[src/rtl/mem_access_unit_pkg.sv]
// Shared opcodes, access-kind codes, FSM states and decode helpers for the
// memory-stage access unit.
package mem_access_unit_pkg;

    localparam int unsigned NUM_DEV_DEF    = 4;
    localparam int unsigned DEV_W_DEF      = 2;
    localparam int unsigned TIMEOUT_DEF    = 255;
    localparam int unsigned CNT_W_DEF      = 8;
    localparam int unsigned NOWDEVICE_MEMO = 0;

    localparam logic [5:0] OP_LB  = 6'h20;
    localparam logic [5:0] OP_LH  = 6'h21;
    localparam logic [5:0] OP_LW  = 6'h23;
    localparam logic [5:0] OP_LBU = 6'h24;
    localparam logic [5:0] OP_LHU = 6'h25;
    localparam logic [5:0] OP_SB  = 6'h28;
    localparam logic [5:0] OP_SH  = 6'h29;
    localparam logic [5:0] OP_SW  = 6'h2B;

    typedef enum logic [1:0] {BE_NONE, BE_SB, BE_SH, BE_SW} be_op_e;
    typedef enum logic [2:0] {ME_NONE, ME_LB, ME_LBU, ME_LH, ME_LHU, ME_LW} me_op_e;
    typedef enum logic [1:0] {MA_IDLE, MA_WAIT, MA_DONE} ma_state_e;

    // Access fields held stable for the device while an IO transfer is open.
    typedef struct packed {
        be_op_e     be_op;
        me_op_e     me_op;
        logic [1:0] off;
    } acc_t;

    function automatic be_op_e be_op_of(input logic [5:0] op);
        case (op)
            OP_SB:   return BE_SB;
            OP_SH:   return BE_SH;
            OP_SW:   return BE_SW;
            default: return BE_NONE;
        endcase
    endfunction

    function automatic me_op_e me_op_of(input logic [5:0] op);
        case (op)
            OP_LB:   return ME_LB;
            OP_LBU:  return ME_LBU;
            OP_LH:   return ME_LH;
            OP_LHU:  return ME_LHU;
            OP_LW:   return ME_LW;
            default: return ME_NONE;
        endcase
    endfunction

    function automatic logic aligned_of(input be_op_e b, input me_op_e m, input logic [1:0] off);
        if (b == BE_SW || m == ME_LW) return (off == 2'b00);
        if (b == BE_SH || m == ME_LH || m == ME_LHU) return !off[0];
        return 1'b1;
    endfunction

    function automatic logic [3:0] be_of(input be_op_e b, input logic [1:0] off);
        case (b)
            BE_SB:   return 4'b0001 << off;
            BE_SH:   return 4'b0011 << {off[1], 1'b0};
            BE_SW:   return 4'b1111;
            default: return 4'b0000;
        endcase
    endfunction

    function automatic logic [31:0] wdata_rep(input be_op_e b, input logic [31:0] wd);
        case (b)
            BE_SB:   return {4{wd[7:0]}};
            BE_SH:   return {2{wd[15:0]}};
            BE_SW:   return wd;
            default: return 32'h0;
        endcase
    endfunction

endpackage

[src/rtl/mem_access_unit_if.sv]
// M-stage to device-bridge bundle; master drives the stage side, slave is the unit.
interface mem_access_unit_if #(
    parameter int unsigned NUM_DEV = 4,
    parameter int unsigned DEV_W   = 2
);
    logic                    valid;
    logic                    flush;
    logic [5:0]              opcode;
    logic [31:0]             addr;
    logic [31:0]             wdata;
    logic [DEV_W-1:0]        dev_sel;
    logic [NUM_DEV*32-1:0]   rdata_bus;
    logic [NUM_DEV-1:0]      io_ack;
    logic                    mem_we;
    logic [NUM_DEV-1:0]      io_req;
    logic [NUM_DEV-1:0]      io_we;
    logic [3:0]              be;
    logic [31:0]             wdata_out;
    logic [31:0]             ld_data;
    logic                    stall;
    logic                    adel;
    logic                    ades;
    logic                    bus_err;

    modport master (
        output valid, flush, opcode, addr, wdata, dev_sel, rdata_bus, io_ack,
        input  mem_we, io_req, io_we, be, wdata_out, ld_data, stall, adel, ades, bus_err
    );

    modport slave (
        input  valid, flush, opcode, addr, wdata, dev_sel, rdata_bus, io_ack,
        output mem_we, io_req, io_we, be, wdata_out, ld_data, stall, adel, ades, bus_err
    );
endinterface

[src/rtl/mem_access_unit_load_extend.sv]
// Picks the addressed byte/half of a word and sign- or zero-extends it.
module mem_access_unit_load_extend
    import mem_access_unit_pkg::*;
(
    input  me_op_e      op_i,
    input  logic [1:0]  off_i,
    input  logic [31:0] word_i,
    output logic [31:0] res_o
);
    logic [7:0]  byte_c;
    logic [15:0] half_c;

    always_comb begin
        byte_c = word_i[7:0];
        case (off_i)
            2'd1:    byte_c = word_i[15:8];
            2'd2:    byte_c = word_i[23:16];
            2'd3:    byte_c = word_i[31:24];
            default: byte_c = word_i[7:0];
        endcase
        half_c = off_i[1] ? word_i[31:16] : word_i[15:0];

        res_o = 32'h0;
        case (op_i)
            ME_LB:   res_o = {{24{byte_c[7]}}, byte_c};
            ME_LBU:  res_o = {24'h0, byte_c};
            ME_LH:   res_o = {{16{half_c[15]}}, half_c};
            ME_LHU:  res_o = {16'h0, half_c};
            ME_LW:   res_o = word_i;
            default: res_o = 32'h0;
        endcase
    end
endmodule

[src/rtl/mem_access_unit.sv]
// Memory-stage access unit: single-cycle data memory on device 0, multi-cycle
// req/ack IO with stall, timeout and alignment exceptions on the others.
module mem_access_unit
    import mem_access_unit_pkg::*;
#(
    parameter int unsigned NUM_DEV = NUM_DEV_DEF,
    parameter int unsigned DEV_W   = DEV_W_DEF,
    parameter int unsigned TIMEOUT = TIMEOUT_DEF,
    parameter int unsigned CNT_W   = CNT_W_DEF
) (
    input logic             clk,
    input logic             reset,
    mem_access_unit_if.slave bus
);
    ma_state_e        state_q, state_d;
    acc_t             acc_q, acc_d;
    logic [DEV_W-1:0] dev_q, dev_d;
    logic [CNT_W-1:0] cnt_q, cnt_d;
    logic [31:0]      rbuf_q, rbuf_d;

    be_op_e       be_op_c;
    me_op_e       me_op_c;
    logic         is_ld_c, is_st_c, aligned_c, access_c, to_mem_c;
    me_op_e       ext_op_c;
    logic [1:0]   ext_off_c;
    logic [31:0]  ext_src_c, ext_res_c;
    logic               mem_we_c, stall_c, adel_c, ades_c, bus_err_c;
    logic [NUM_DEV-1:0] io_req_c, io_we_c;
    logic [3:0]         be_c;
    logic [31:0]        wdata_c;
    logic               unused_addr;

    assign unused_addr = ^bus.addr[31:2];

    always_ff @(posedge clk) begin
        if (reset) begin
            state_q <= MA_IDLE;
            acc_q   <= '{be_op: BE_NONE, me_op: ME_NONE, off: 2'b00};
            dev_q   <= '0;
            cnt_q   <= '0;
            rbuf_q  <= '0;
        end else begin
            state_q <= state_d;
            acc_q   <= acc_d;
            dev_q   <= dev_d;
            cnt_q   <= cnt_d;
            rbuf_q  <= rbuf_d;
        end
    end

    always_comb begin
        state_d   = state_q;
        acc_d     = acc_q;
        dev_d     = dev_q;
        cnt_d     = cnt_q;
        rbuf_d    = rbuf_q;
        mem_we_c  = 1'b0;
        io_req_c  = '0;
        io_we_c   = '0;
        be_c      = 4'b0000;
        wdata_c   = 32'h0;
        stall_c   = 1'b0;
        adel_c    = 1'b0;
        ades_c    = 1'b0;
        bus_err_c = 1'b0;
        ext_op_c  = ME_NONE;
        ext_off_c = bus.addr[1:0];
        ext_src_c = bus.rdata_bus[31:0];

        be_op_c   = be_op_of(bus.opcode);
        me_op_c   = me_op_of(bus.opcode);
        is_ld_c   = (me_op_c != ME_NONE);
        is_st_c   = (be_op_c != BE_NONE);
        aligned_c = aligned_of(be_op_c, me_op_c, bus.addr[1:0]);
        access_c  = bus.valid & (is_ld_c | is_st_c) & ~bus.flush & aligned_c;
        to_mem_c  = (bus.dev_sel == DEV_W'(NOWDEVICE_MEMO));

        case (state_q)
            MA_IDLE: begin
                adel_c = bus.valid & ~bus.flush & is_ld_c & ~aligned_c;
                ades_c = bus.valid & ~bus.flush & is_st_c & ~aligned_c;
                if (access_c) begin
                    be_c    = be_of(be_op_c, bus.addr[1:0]);
                    wdata_c = wdata_rep(be_op_c, bus.wdata);
                    if (to_mem_c) begin
                        mem_we_c = is_st_c;
                        ext_op_c = me_op_c;
                    end else begin
                        stall_c = 1'b1;
                        state_d = MA_WAIT;
                        dev_d   = bus.dev_sel;
                        acc_d   = '{be_op: be_op_c, me_op: me_op_c, off: bus.addr[1:0]};
                        cnt_d   = '0;
                    end
                end
            end
            MA_WAIT: begin
                be_c    = be_of(acc_q.be_op, acc_q.off);
                wdata_c = wdata_rep(acc_q.be_op, bus.wdata);
                stall_c = 1'b1;
                cnt_d   = CNT_W'(cnt_q + CNT_W'(1));
                if (bus.flush) begin
                    state_d = MA_IDLE;
                end else begin
                    io_req_c[dev_q] = 1'b1;
                    io_we_c[dev_q]  = (acc_q.be_op != BE_NONE);
                    // Ack takes priority over a timeout landing in the same cycle.
                    if (bus.io_ack[dev_q]) begin
                        rbuf_d  = bus.rdata_bus[32*int'(dev_q) +: 32];
                        state_d = MA_DONE;
                    end else if (cnt_q == CNT_W'(TIMEOUT)) begin
                        bus_err_c = 1'b1;
                        state_d   = MA_IDLE;
                    end
                end
            end
            MA_DONE: begin
                be_c      = be_of(acc_q.be_op, acc_q.off);
                wdata_c   = wdata_rep(acc_q.be_op, bus.wdata);
                ext_op_c  = acc_q.me_op;
                ext_off_c = acc_q.off;
                ext_src_c = rbuf_q;
                state_d   = MA_IDLE;
            end
            default: state_d = MA_IDLE;
        endcase

        // Outputs stay quiet for the whole reset cycle regardless of state.
        if (reset) begin
            mem_we_c  = 1'b0;
            io_req_c  = '0;
            io_we_c   = '0;
            be_c      = 4'b0000;
            wdata_c   = 32'h0;
            stall_c   = 1'b0;
            adel_c    = 1'b0;
            ades_c    = 1'b0;
            bus_err_c = 1'b0;
            ext_op_c  = ME_NONE;
        end
    end

    mem_access_unit_load_extend u_load_extend (
        .op_i   (ext_op_c),
        .off_i  (ext_off_c),
        .word_i (ext_src_c),
        .res_o  (ext_res_c)
    );

    assign bus.mem_we    = mem_we_c;
    assign bus.io_req    = io_req_c;
    assign bus.io_we     = io_we_c;
    assign bus.be        = be_c;
    assign bus.wdata_out = wdata_c;
    assign bus.ld_data   = ext_res_c;
    assign bus.stall     = stall_c;
    assign bus.adel      = adel_c;
    assign bus.ades      = ades_c;
    assign bus.bus_err   = bus_err_c;
endmodule
[src/flat_wrapper.sv]
// flat-port wrapper written by rule: the top's interface ports become plain ports
module mem_access_unit_flat import mem_access_unit_pkg::*;
#(
    parameter int unsigned NUM_DEV = NUM_DEV_DEF,
    parameter int unsigned DEV_W   = DEV_W_DEF,
    parameter int unsigned TIMEOUT = TIMEOUT_DEF,
    parameter int unsigned CNT_W   = CNT_W_DEF
)
  (clk, reset, bus_valid, bus_flush, bus_opcode, bus_addr, bus_wdata, bus_dev_sel, bus_rdata_bus, bus_io_ack, bus_mem_we, bus_io_req, bus_io_we, bus_be, bus_wdata_out, bus_ld_data, bus_stall, bus_adel, bus_ades, bus_bus_err);
  mem_access_unit_if #(.NUM_DEV(NUM_DEV), .DEV_W(DEV_W)) bus_i ();
  input logic clk;
  input logic reset;
  input wire logic [$bits(bus_i.valid)-1:0] bus_valid;
  input wire logic [$bits(bus_i.flush)-1:0] bus_flush;
  input wire logic [$bits(bus_i.opcode)-1:0] bus_opcode;
  input wire logic [$bits(bus_i.addr)-1:0] bus_addr;
  input wire logic [$bits(bus_i.wdata)-1:0] bus_wdata;
  input wire logic [$bits(bus_i.dev_sel)-1:0] bus_dev_sel;
  input wire logic [$bits(bus_i.rdata_bus)-1:0] bus_rdata_bus;
  input wire logic [$bits(bus_i.io_ack)-1:0] bus_io_ack;
  output wire logic [$bits(bus_i.mem_we)-1:0] bus_mem_we;
  output wire logic [$bits(bus_i.io_req)-1:0] bus_io_req;
  output wire logic [$bits(bus_i.io_we)-1:0] bus_io_we;
  output wire logic [$bits(bus_i.be)-1:0] bus_be;
  output wire logic [$bits(bus_i.wdata_out)-1:0] bus_wdata_out;
  output wire logic [$bits(bus_i.ld_data)-1:0] bus_ld_data;
  output wire logic [$bits(bus_i.stall)-1:0] bus_stall;
  output wire logic [$bits(bus_i.adel)-1:0] bus_adel;
  output wire logic [$bits(bus_i.ades)-1:0] bus_ades;
  output wire logic [$bits(bus_i.bus_err)-1:0] bus_bus_err;
  assign bus_i.valid = bus_valid;
  assign bus_i.flush = bus_flush;
  assign bus_i.opcode = bus_opcode;
  assign bus_i.addr = bus_addr;
  assign bus_i.wdata = bus_wdata;
  assign bus_i.dev_sel = bus_dev_sel;
  assign bus_i.rdata_bus = bus_rdata_bus;
  assign bus_i.io_ack = bus_io_ack;
  assign bus_mem_we = bus_i.mem_we;
  assign bus_io_req = bus_i.io_req;
  assign bus_io_we = bus_i.io_we;
  assign bus_be = bus_i.be;
  assign bus_wdata_out = bus_i.wdata_out;
  assign bus_ld_data = bus_i.ld_data;
  assign bus_stall = bus_i.stall;
  assign bus_adel = bus_i.adel;
  assign bus_ades = bus_i.ades;
  assign bus_bus_err = bus_i.bus_err;
  mem_access_unit #(.NUM_DEV(NUM_DEV), .DEV_W(DEV_W), .TIMEOUT(TIMEOUT), .CNT_W(CNT_W)) u_core (.clk(clk), .reset(reset), .bus(bus_i));
endmodule
[config.mk]
export PLATFORM = asap7
export DESIGN_NAME = mem_access_unit_flat
export DESIGN_NICKNAME = d
export VERILOG_FILES = /design/src/rtl/mem_access_unit_pkg.sv /design/src/rtl/mem_access_unit_if.sv /design/src/rtl/mem_access_unit_load_extend.sv /design/src/rtl/mem_access_unit.sv /design/src/flat_wrapper.sv
export SDC_FILE = /design/constraint.sdc
export NUM_CORES = 1
export LEC_CHECK = 0
export BUFFER_PORTS_ARGS = -buffer_cell BUFx3_ASAP7_75t_R
export CORE_MARGIN = 2
export CORE_UTILIZATION = 35
export CORNER = WC
export DETAILED_ROUTE_END_ITERATION = 10
export GPL_TIMING_DRIVEN = 0
export PLACE_DENSITY = 0.61
export SLEW_MARGIN = 25
export SYNTH_ARGS = -nofsm -noshare
export SYNTH_HDL_FRONTEND = slang
export SYNTH_SLANG_ARGS = --single-unit
[constraint.sdc]
# times in ps, capacitances in fF
create_clock -name clk -period 560 [get_ports clk]
set_clock_uncertainty 20 [all_clocks]
set_input_delay 56 -clock clk [delete_from_list [all_inputs] [get_ports clk]]
set_output_delay 56 -clock clk [all_outputs]
set_load 0.5 [all_outputs]
==> results of run 1 <==
-- worst max-delay path, stage by stage (launching register included) --
cell and delay [ps]:
DFFHQNx1 87, INVx1 19, OR5x1 78, OR5x1 90, OA21x2 46, AO21x1 37
OA211x2 62, BUFx6f 35, AO222x2 64, BUFx3 30
-- area by class of cell --
cell class,instances,area (sq um),share of cell area
inverters,100,4.418,0.03367
clock inverters,2,0.1895,0.001445
flip-flops and latches,51,14.87,0.1134
clock buffers,6,0.6269,0.004779
repair buffers,290,25.54,0.1947
multi-input cells,709,73.99,0.5640
well taps,122,3.558,0.02712
plain buffers,92,7.990,0.06090
-- worst paths after layout --
path / startpoint / endpoint / slack (ps) / cells after the start
max: u_core.state_q[1] / bus_ld_data[5] / -154 / 9
min: reset / u_core.cnt_q[4] / 12 / 4
max reg2reg: u_core.dev_q[1] / u_core.rbuf_q[0] / 22 / 9
min reg2reg: u_core.rbuf_q[13] / u_core.rbuf_q[13] / 66 / 1
-- layer usage --
| metal | share of wire | track usage |
|---|---|---|
| M3 | 0.43 | 0.1802 |
| M5 | 0.084 | 0.04972 |
| M6 | 0 | 0 |
| M7 | 0 | 0 |
| M4 | 0.14 | 0.04292 |
| M2 | 0.35 | 0.2188 |
-- cell families (layout without fill, tap and decap cells) --
logic type	count (synthesis)	count (layout)	synth area share
AND/OR/NAND/NOR	307	307	0.2752
flip-flops	51	51	0.1493
AO/OA/AOI/OAI	398	399	0.4555
XOR/XNOR	3	3	0.005123
buffers and inverters	192	490	0.1149
-- synth_stat cells --
cell type,n
AO21x1,105
INVx1,99
AND2x2,87
OA211x2,84
BUFx2,83
NAND2x1,82
OA21x2,66
DFFHQNx1,51
AO32x1,45
NOR2x1,37
AOI211x1,33
OR2x2,28
AND3x1,26
OR3x1,26
AO22x1,18
AO221x1,14
OAI21x1,13
AOI21x1,11
AND4x1,6
OR5x1,5
AO222x2,4
OR2x4,4
AND5x1,3
AO221x2,3
BUFx3,3
BUFx4f,3
BUFx6f,2
OR4x1,2
XNOR2x1,2
AO21x2,1
AO33x2,1
BUFx4,1
INVx2,1
OR2x6,1
XNOR2x2,1
-- registers in the layout, summed over array words and instances (netlist names) --
signal / cells
u_core.rbuf_q: 32
u_core.acc_q: 7
u_core.state_q: 2
u_core.dev_q: 2
u_core.cnt_q: 8
-- stage by stage --
step | worst slack [ps] | setup TNS [ps] | instances | util
final | -153.9 | -6127 | 1372 | 0.4743
after global routing | -174.6 | -7309 | 1372 | 0.4743
after CTS | -164.9 | -6374 | 1358 | 0.4673
after detailed placement | -111.6 | -3102 | 1327 | 0.4535
after global placement | -112.3 | -3071 | 1327 | 0.4535
after floorplan | -23.69 | -106.8 | 951 | -
-- timing repair --
action	4_1_cts	5_1_grt
pin swaps	5	9
cloned	4	0
resized for setup	39	29
setup endpoints to repair	97	95
hold endpoints to repair	5	0
setup buffers	14	14
hold buffers	5	0
-- power by group through the flow --
stage | sequential [W] | combinational [W] | clock, W
final | 0.0000855 | 0.0000817 | 0.0000468
after global routing | 0.0000856 | 0.0000850 | 0.0000498
after CTS | 0.0000855 | 0.0000802 | 0.0000470
after detailed placement | 0.0000894 | 0.0000790 | 0
after global placement | 0.0000894 | 0.0000786 | 0
after floorplan | 0.0000893 | 0.0000456 | 0
==> out/qor.csv, run 1 <==
stage,metric,value,unit
detailed_routing,drt-m2-wl,1346,um
power_and_ir_drop,power.internal,0.0001473,W
clock_network,cts_tree,done,
floorplan,fp.dieW,20.87,um
detailed_routing,drc,0,
floorplan,die_h,20.87,um
synth,syn_area,99.61,sq um
placed_design,dp.final_hpwl,3110,um
grt,gr-total-overflow,0,
synth,yosys_warnings,1,
clock_network,clk_path_buf_depth,2,
clock_network,clk_pin_slew,46,ps
clock_network,cts.sinks,51,
clock_network,htreeDepth,2,
detailed_routing,ant_nets,0,
critical_path,critPathRequiredTime,484,ps
detailed_routing,wl_m4,515,um
detailed_routing,num_vias,10580,
floorplan,core,276.6,sq um
finish,fin_area,131.2,sq um
power_and_ir_drop,seq_power_share,0.400,
timing,slew_violations,0,
critical_path,cp-end-kind,output pin,
grt,grt_pass1_wl,5468,um
timing,finalCriticalPeriod,713.9,ps
synth,yosys.area.top_type,DFFHQNx1,
placed_design,io_buffers,254,
timing,post-route-period-util,1.275,
clock_network,cts_buffers,5,
floorplan,io_pins,289,
timing,max_clock_freq,1.401,GHz
floorplan,die-area,435.6,sq um
timing,slew_headroom,0.5514,
power_and_ir_drop,p_switching,0.00006476,W
min_path,min_path_type,in -> reg,
power_and_ir_drop,swShare,0.3025,
timing,fin_ws,-153.9,ps
finish,final_cell_mix,"270 x BUFx3, 103 x AO21x1, 97 x INVx1",
power_and_ir_drop,combPwrFrac,0.382,
detailed_routing,wl_m3,1618,um
grt,grt_max_degree,17,
clock_network,worstSkewPairLatency,88,ps
timing,rsz0062_at_grt,true,
synth,synth.area.top_cells,"DFFHQNx1 15%, OA211x2 9.8%, AO21x1 9.2%",
power_and_ir_drop,ir_drop,0.8464,mV
grt,first_global_vias,9357,
finish,nNetsFinal,1457,
power_and_ir_drop,power_leakage,2072,nW
placed_design,gp_congestion,0.6114,
critical_path,crit_type,reg -> out,
power_and_ir_drop,p_clk_frac,0.219,
synth,synth_area_per_cell,0.1047,sq um
synth,yosysSeqAreaShare,0.1493,
detailed_routing,drt_iter0_drc,263,
run_status,failed_checks,setup timing,
finish,drive_gt1_frac,0.5464,
detailed_routing,drt_first_pass_iters,4,
detailed_routing,route.detailed.wl_per_inst,2.771,um
power_and_ir_drop,power.total,0.0002141,W
finish,n_antenna_cell,0,
critical_path,worstPathMaxFanout,10,
timing,finalHoldViolCount,0,
synth,yosysUniqueCellTypes,35,
run_status,status,"finished, violations left",
placed_design,placed_cell_area,125.4,sq um
detailed_routing,vias_per_cell,7.708,
synth,ys_ff_latch,51,
synth,yosysTopAreaCellShare,0.1493,
timing,setup_violations,69,
critical_path,cp.arrival,638,ps
synth,syn_inst,951,
floorplan,initial_core_util,0.3601,
finish,fill_cells,1610,
detailed_routing,drt_wl_total,3802,um
finish,area_delta_synth_final,31.70,%
run,cap_violations,0,
grt,grt.total_usage,0.09975,
floorplan,rows,61,
timing,hold_slack,11.69,ps
finish,final_common_cell,BUFx3,
timing,worst_slew_pin_slew,143.5,ps
synth,syn_nets,1159,
clock_network,cts_root_buffer,BUFx4,
power_and_ir_drop,powerDensity,1632,mW/mm^2
critical_path,startpoint_type,flip-flop,
(Power assumes the default switching activity.)
==> run 2: changes to the inputs <==
--- a/config.mk
+++ b/config.mk
@@ -5,7 +5,7 @@
 export SDC_FILE = /design/constraint.sdc
 export NUM_CORES = 1
 export LEC_CHECK = 0
-export BUFFER_PORTS_ARGS = -buffer_cell BUFx3_ASAP7_75t_R
+export BUFFER_PORTS_ARGS = -buffer_cell BUFx2_ASAP7_75t_R
 export CORE_MARGIN = 2
 export CORE_UTILIZATION = 35
 export CORNER = WC
==> out/qor.csv, run 2 (same netlist as run 1, synthesis figures left out) <==
stage,metric,value,unit
floorplan,fp.dieW,20.87,um
floorplan,initial_core_util,0.3601,
detailed_routing,drt_iter0_drc,217,
run,cap_violations,0,
finish,final_common_cell,BUFx2,
power_and_ir_drop,swShare,0.3099,
placed_design,dp.final_hpwl,3079,um
clock_network,cts.sinks,51,
floorplan,io_pins,289,
run_status,status,"finished, violations left",
clock_network,clk_pin_slew,47,ps
power_and_ir_drop,power_leakage,1969,nW
timing,post-route-period-util,1.277,
clock_network,clk_path_buf_depth,2,
power_and_ir_drop,p_clk_frac,0.224,
clock_network,htreeDepth,2,
detailed_routing,num_vias,10650,
power_and_ir_drop,p_switching,0.00006435,W
critical_path,crit_type,reg -> out,
floorplan,rows,61,
floorplan,core,276.6,sq um
clock_network,cts_root_buffer,BUFx4,
timing,finalCriticalPeriod,715.1,ps
timing,fin_ws,-155.1,ps
finish,drive_gt1_frac,0.5459,
finish,largest_reg_flops,32,
floorplan,die_h,20.87,um
power_and_ir_drop,seq_power_share,0.412,
grt,grt_pass1_wl,5448,um
detailed_routing,drt_first_pass_iters,4,
timing,max_clock_freq,1.398,GHz
grt,grt.total_usage,0.09909,
grt,grt_max_degree,17,
grt,gr-total-overflow,0,
grt,first_global_vias,9521,
placed_design,gp_congestion,0.6056,
finish,largestRegisters,"u_core.rbuf_q x32, u_core.cnt_q x8, u_core.acc_q x7",
finish,n_antenna_cell,0,
critical_path,worstPathMaxFanout,5,
clock_network,worstSkewPairLatency,88,ps
detailed_routing,route.detailed.wl_per_inst,2.739,um
finish,area_delta_synth_final,28.92,%
timing,slew_violations,0,
floorplan,die-area,435.6,sq um
power_and_ir_drop,combPwrFrac,0.364,
placed_design,post-place-ws,-119.3,ps
detailed_routing,drc,0,
critical_path,cp-end-kind,output pin,
finish,final_cell_mix,"284 x BUFx2, 104 x AO21x1, 97 x INVx1",
timing,slew_headroom,0.5743,
run_status,failed_checks,setup timing,
detailed_routing,vias_per_cell,7.744,
detailed_routing,drt_wl_total,3766,um
critical_path,critPathRequiredTime,484,ps
power_and_ir_drop,ir_drop,1.042,mV
finish,regMostFlops,u_core.rbuf_q,
timing,setup_violations,70,
placed_design,io_buffers,254,
power_and_ir_drop,power.internal,0.0001413,W
power_and_ir_drop,powerDensity,1617,mW/mm^2
timing,worst_slew_pin_slew,136.2,ps
finish,nNetsFinal,1460,
timing,rsz0062_at_grt,true,
critical_path,cp.arrival,639,ps
finish,post-route-util,0.4643,
critical_path,startpoint_type,flip-flop,
detailed_routing,ant_nets,0,
finish,fill_cells,1594,
clock_network,cts_tree,done,
timing,finalHoldViolCount,0,
clock_network,cts_buffers,5,
min_path,min_path_type,in -> reg,
## run 2: path summary, 6_finish.rpt
path | to | startpoint | slack (ps) | cells past startpoint
worst max-delay path | bus_ld_data[5] | u_core.state_q[0] | -155 | 9
worst min-delay path | u_core.cnt_q[4] | reset | 12 | 4
worst max register to register | u_core.rbuf_q[3] | u_core.dev_q[1] | 22 | 9
worst min register to register | u_core.rbuf_q[9] | u_core.rbuf_q[9] | 66 | 1
## run 2: layer usage
metal	up-vias	wire, um	track usage	share of wire
M4	198	480	0.04202	0.13
M6	0	0	0	0
M1	4025	-	-	-
M2	5573	1342	0.2177	0.36
M7	-	0	0	0
M5	2	300	0.04566	0.080
M3	850	1642	0.1819	0.44
## run 2: critical path, cell delays in order (launching register included)
cell and delay, ps:
DFFHQNx1 93, INVx2 16, OR5x1 81, OR5x1 90
OA21x2 45, AO21x1 36, OA211x2 63, BUFx6f 33
AO222x2 63, BUFx3 30
## run 2: layout make-up
class,count,area [sq um],share of cell area
buffer,92,8.063,0.06278
clock buffer,6,0.6269,0.004882
clock inverter,2,0.1895,0.001476
inverter,100,4.418,0.03440
multi-input combinational,709,73.86,0.5752
sequential,51,14.87,0.1158
tap,122,3.558,0.02770
timing repair buffer,293,22.83,0.1778
## run 2: stage by stage
stage               total power, W  area, sq um  std cells  TNS, ps  hold WS (ps)
floorplan                0.0001350        99.67        951   -106.8         50.90
global placement         0.0001621        121.7       1327    -3402         66.36
detailed placement       0.0001625        121.7       1327    -3376         66.33
CTS                      0.0002072        127.9       1370    -5994         11.93
global route             0.0002138        128.4       1375    -8628         9.576
finish                   0.0002076        128.4       1375    -7340         12.25
## run 2: timing repair
action	in CTS	in global routing
endpoints found under the setup margin	94	102
hold buffers	5	0
resized for setup	119	6
gates cloned	8	1
setup buffers	22	4
pin swaps	43	6
hold endpoints to repair	5	0
## run 2: power groups by stage
stage | combinational [W] | sequential, W | clock, W
after CTS | 0.0000749 | 0.0000855 | 0.0000468
final | 0.0000755 | 0.0000855 | 0.0000466
after detailed placement | 0.0000731 | 0.0000894 | 0
after global routing | 0.0000788 | 0.0000856 | 0.0000495
after global placement | 0.0000727 | 0.0000894 | 0
after floorplan | 0.0000456 | 0.0000893 | 0
==> run 3: changes to the inputs <==
--- a/config.mk
+++ b/config.mk
@@ -7,11 +7,11 @@
 export LEC_CHECK = 0
 export BUFFER_PORTS_ARGS = -buffer_cell BUFx2_ASAP7_75t_R
 export CORE_MARGIN = 2
-export CORE_UTILIZATION = 35
+export CORE_UTILIZATION = 47
 export CORNER = WC
 export DETAILED_ROUTE_END_ITERATION = 10
 export GPL_TIMING_DRIVEN = 0
-export PLACE_DENSITY = 0.61
+export PLACE_DENSITY = 0.78
 export SLEW_MARGIN = 25
 export SYNTH_ARGS = -nofsm -noshare
 export SYNTH_HDL_FRONTEND = slang
==> out/qor.csv, run 3 (same netlist as run 1, synthesis figures left out) <==
stage,metric,value,unit
power_and_ir_drop,ir_drop,1.121,mV
finish,regArea,14.87,sq um
grt,grt_max_degree,19,
critical_path,r2r_cells,9,
run_status,status,"finished, violations left",
power_and_ir_drop,power_leakage,1918,nW
placed_design,gp_congestion,0.6128,
finish,regMostFlops,u_core.rbuf_q,
detailed_routing,ant_nets,0,
finish,final_common_cell,BUFx2,
grt,gr-total-overflow,0,
placed_design,dp.final_hpwl,2836,um
run_status,failed_checks,setup timing,
critical_path,worstPathMaxFanout,5,
clock_network,clk_path_buf_depth,2,
floorplan,core,207.1,sq um
finish,final_cell_mix,"312 x BUFx2, 105 x AO21x1, 97 x INVx1",
timing,post-route-period-util,1.291,
grt,top_usage_layer,M2,
clock_network,cts.sinks,51,
floorplan,io_pins,289,
critical_path,cp-startpoint,u_core.state_q[1],
clock_network,htreeDepth,2,
detailed_routing,vias_per_cell,7.801,
critical_path,cp-end-kind,output pin,
clock_network,cts_tree,done,
timing,setup_violations,68,
timing,fin_ws,-163.2,ps
detailed_routing,drt_wl_total,3485,um
grt,grt.total_usage,0.1164,
min_path,min_path_type,in -> reg,
critical_path,startpoint_type,flip-flop,
critical_path,r2r-start,u_core.dev_q[1],
critical_path,crit_type,reg -> out,
power_and_ir_drop,powerDensity,1754,mW/mm^2
critical_path,r2r_end,u_core.rbuf_q[3],
grt,first_global_vias,9396,
clock_network,worstSkewPairLatency,91,ps
finish,area_delta_synth_final,27.90,%
finish,drive_gt1_frac,0.5441,
floorplan,die_h,18.56,um
detailed_routing,drc,0,
timing,finalHoldViolCount,0,
finish,largestRegisters,"u_core.rbuf_q x32, u_core.cnt_q x8, u_core.acc_q x7",
clock_network,cts_root_buffer,BUFx4,
timing,worst_slew_pin_slew,112.1,ps
placed_design,io_buffers,254,
finish,nNetsFinal,1455,
timing,slew_headroom,0.6495,
finish,n_antenna_cell,0,
critical_path,critPathRequiredTime,484,ps
floorplan,rows,53,
timing,hold_slack,14.31,ps
floorplan,fp.dieW,18.56,um
timing,max_clock_freq,1.383,GHz
grt,grt_pass1_wl,5158,um
detailed_routing,num_vias,10560,
timing,rsz0062_at_grt,true,
timing,slew_violations,0,
grt,grt_use_m3,0.2271,
finish,post-route-util,0.6152,
floorplan,initial_core_util,0.4810,
timing,finalCriticalPeriod,723.2,ps
detailed_routing,drt_iter0_drc,252,
critical_path,r2r_slack,28,ps
run,cap_violations,0,
grt,grt_use_m4,0.05405,
critical_path,cp.arrival,647,ps
floorplan,die-area,344.4,sq um
detailed_routing,drt_first_pass_iters,4,
critical_path,cp-endpoint,bus_ld_data[5],
finish,largest_reg_flops,32,
detailed_routing,route.detailed.wl_per_inst,2.574,um
finish,fill_cells,1215,
clock_network,clk_pin_slew,49,ps
clock_network,cts_buffers,5,
grt,use_m2,0.2436,
finish,multiInputGateArea,73.91,sq um
==> run 3: changes by cell type in the layout (fill, tap and decap cells not counted), sizes merged <==
cell	before	now
BUF	391	386
CKINVDC	0	1
INV	102	101
==> run 3: what timing repair did <==
| item | in CTS | in global routing |
|---|---|---|
| endpoints found under the hold margin | 5 | 0 |
| pin swaps | 3 | 4 |
| gates cloned | 4 | 1 |
| setup buffers | 16 | 9 |
| hold buffers | 5 | 0 |
| resized for setup | 43 | 41 |
| setup endpoints to repair | 70 | 103 |
==> run 3: final cells by class <==
type | instances | share of cell area
inverter | 100 | 0.03468
buffer | 92 | 0.06146
timing repair buffer | 288 | 0.1717
sequential | 51 | 0.1167
multi-input combinational | 709 | 0.5801
tap | 106 | 0.02426
clock buffer | 6 | 0.007439
clock inverter | 2 | 0.003662
==> run 3: worst max-delay path, cell delays in order (launching register included) <==
cell and delay (ps):
DFFHQNx1 89, INVx1 20, OR5x1 76, OR5x1 92
OA21x2 46, AO21x1 38, OA211x2 66, BUFx6f 34
AO222x2 64, BUFx3 30
==> run 3: worst min-delay path by stage <==
stage | from | endpoint | slack (ps) | depth (start not counted)
2_1_floorplan | bus_dev_sel[1] | u_core.dev_q[1] | 51 | 2
3_3_place_gp | u_core.rbuf_q[10] | u_core.rbuf_q[10] | 66 | 1
3_5_place_dp | u_core.rbuf_q[10] | u_core.rbuf_q[10] | 65 | 1
4_1_cts | reset | u_core.cnt_q[4] | 12 | 4
5_1_grt | bus_dev_sel[1] | u_core.dev_q[1] | 13 | 4
6_report | reset | u_core.cnt_q[4] | 14 | 4
==> run 3: through the flow <==
step	power, W	TNS [ps]	worst slack [ps]	cell area [sq um]	std cells
floorplan	0.0001350	-106.8	-23.69	99.67	951
global route	0.0002283	-7034	-178.6	127.4	1354
global placement	0.0001613	-3214	-117.3	121.3	1311
finish	0.0002234	-5894	-163.2	127.4	1354
CTS	0.0002213	-5900	-161.8	125.8	1344
detailed placement	0.0001620	-3288	-119.9	121.3	1311
==> run 3: per-layer routing <==
layer | wire, um | vias to the layer above
M1 | - | 4016
M7 | 0 | -
M2 | 1081 | 5365
M5 | 232 | 0
M3 | 1579 | 1007
M4 | 591 | 174
M6 | 0 | 0
==> run 3: power by group <==
part	leakage [nW]	internal [W]	switching [W]
Combinational	1770	0.0000391	0.0000340
Sequential	128	0.0000850	0.000000431
Clock	22.6	0.0000294	0.0000335
Total	1920	0.000154	0.0000680
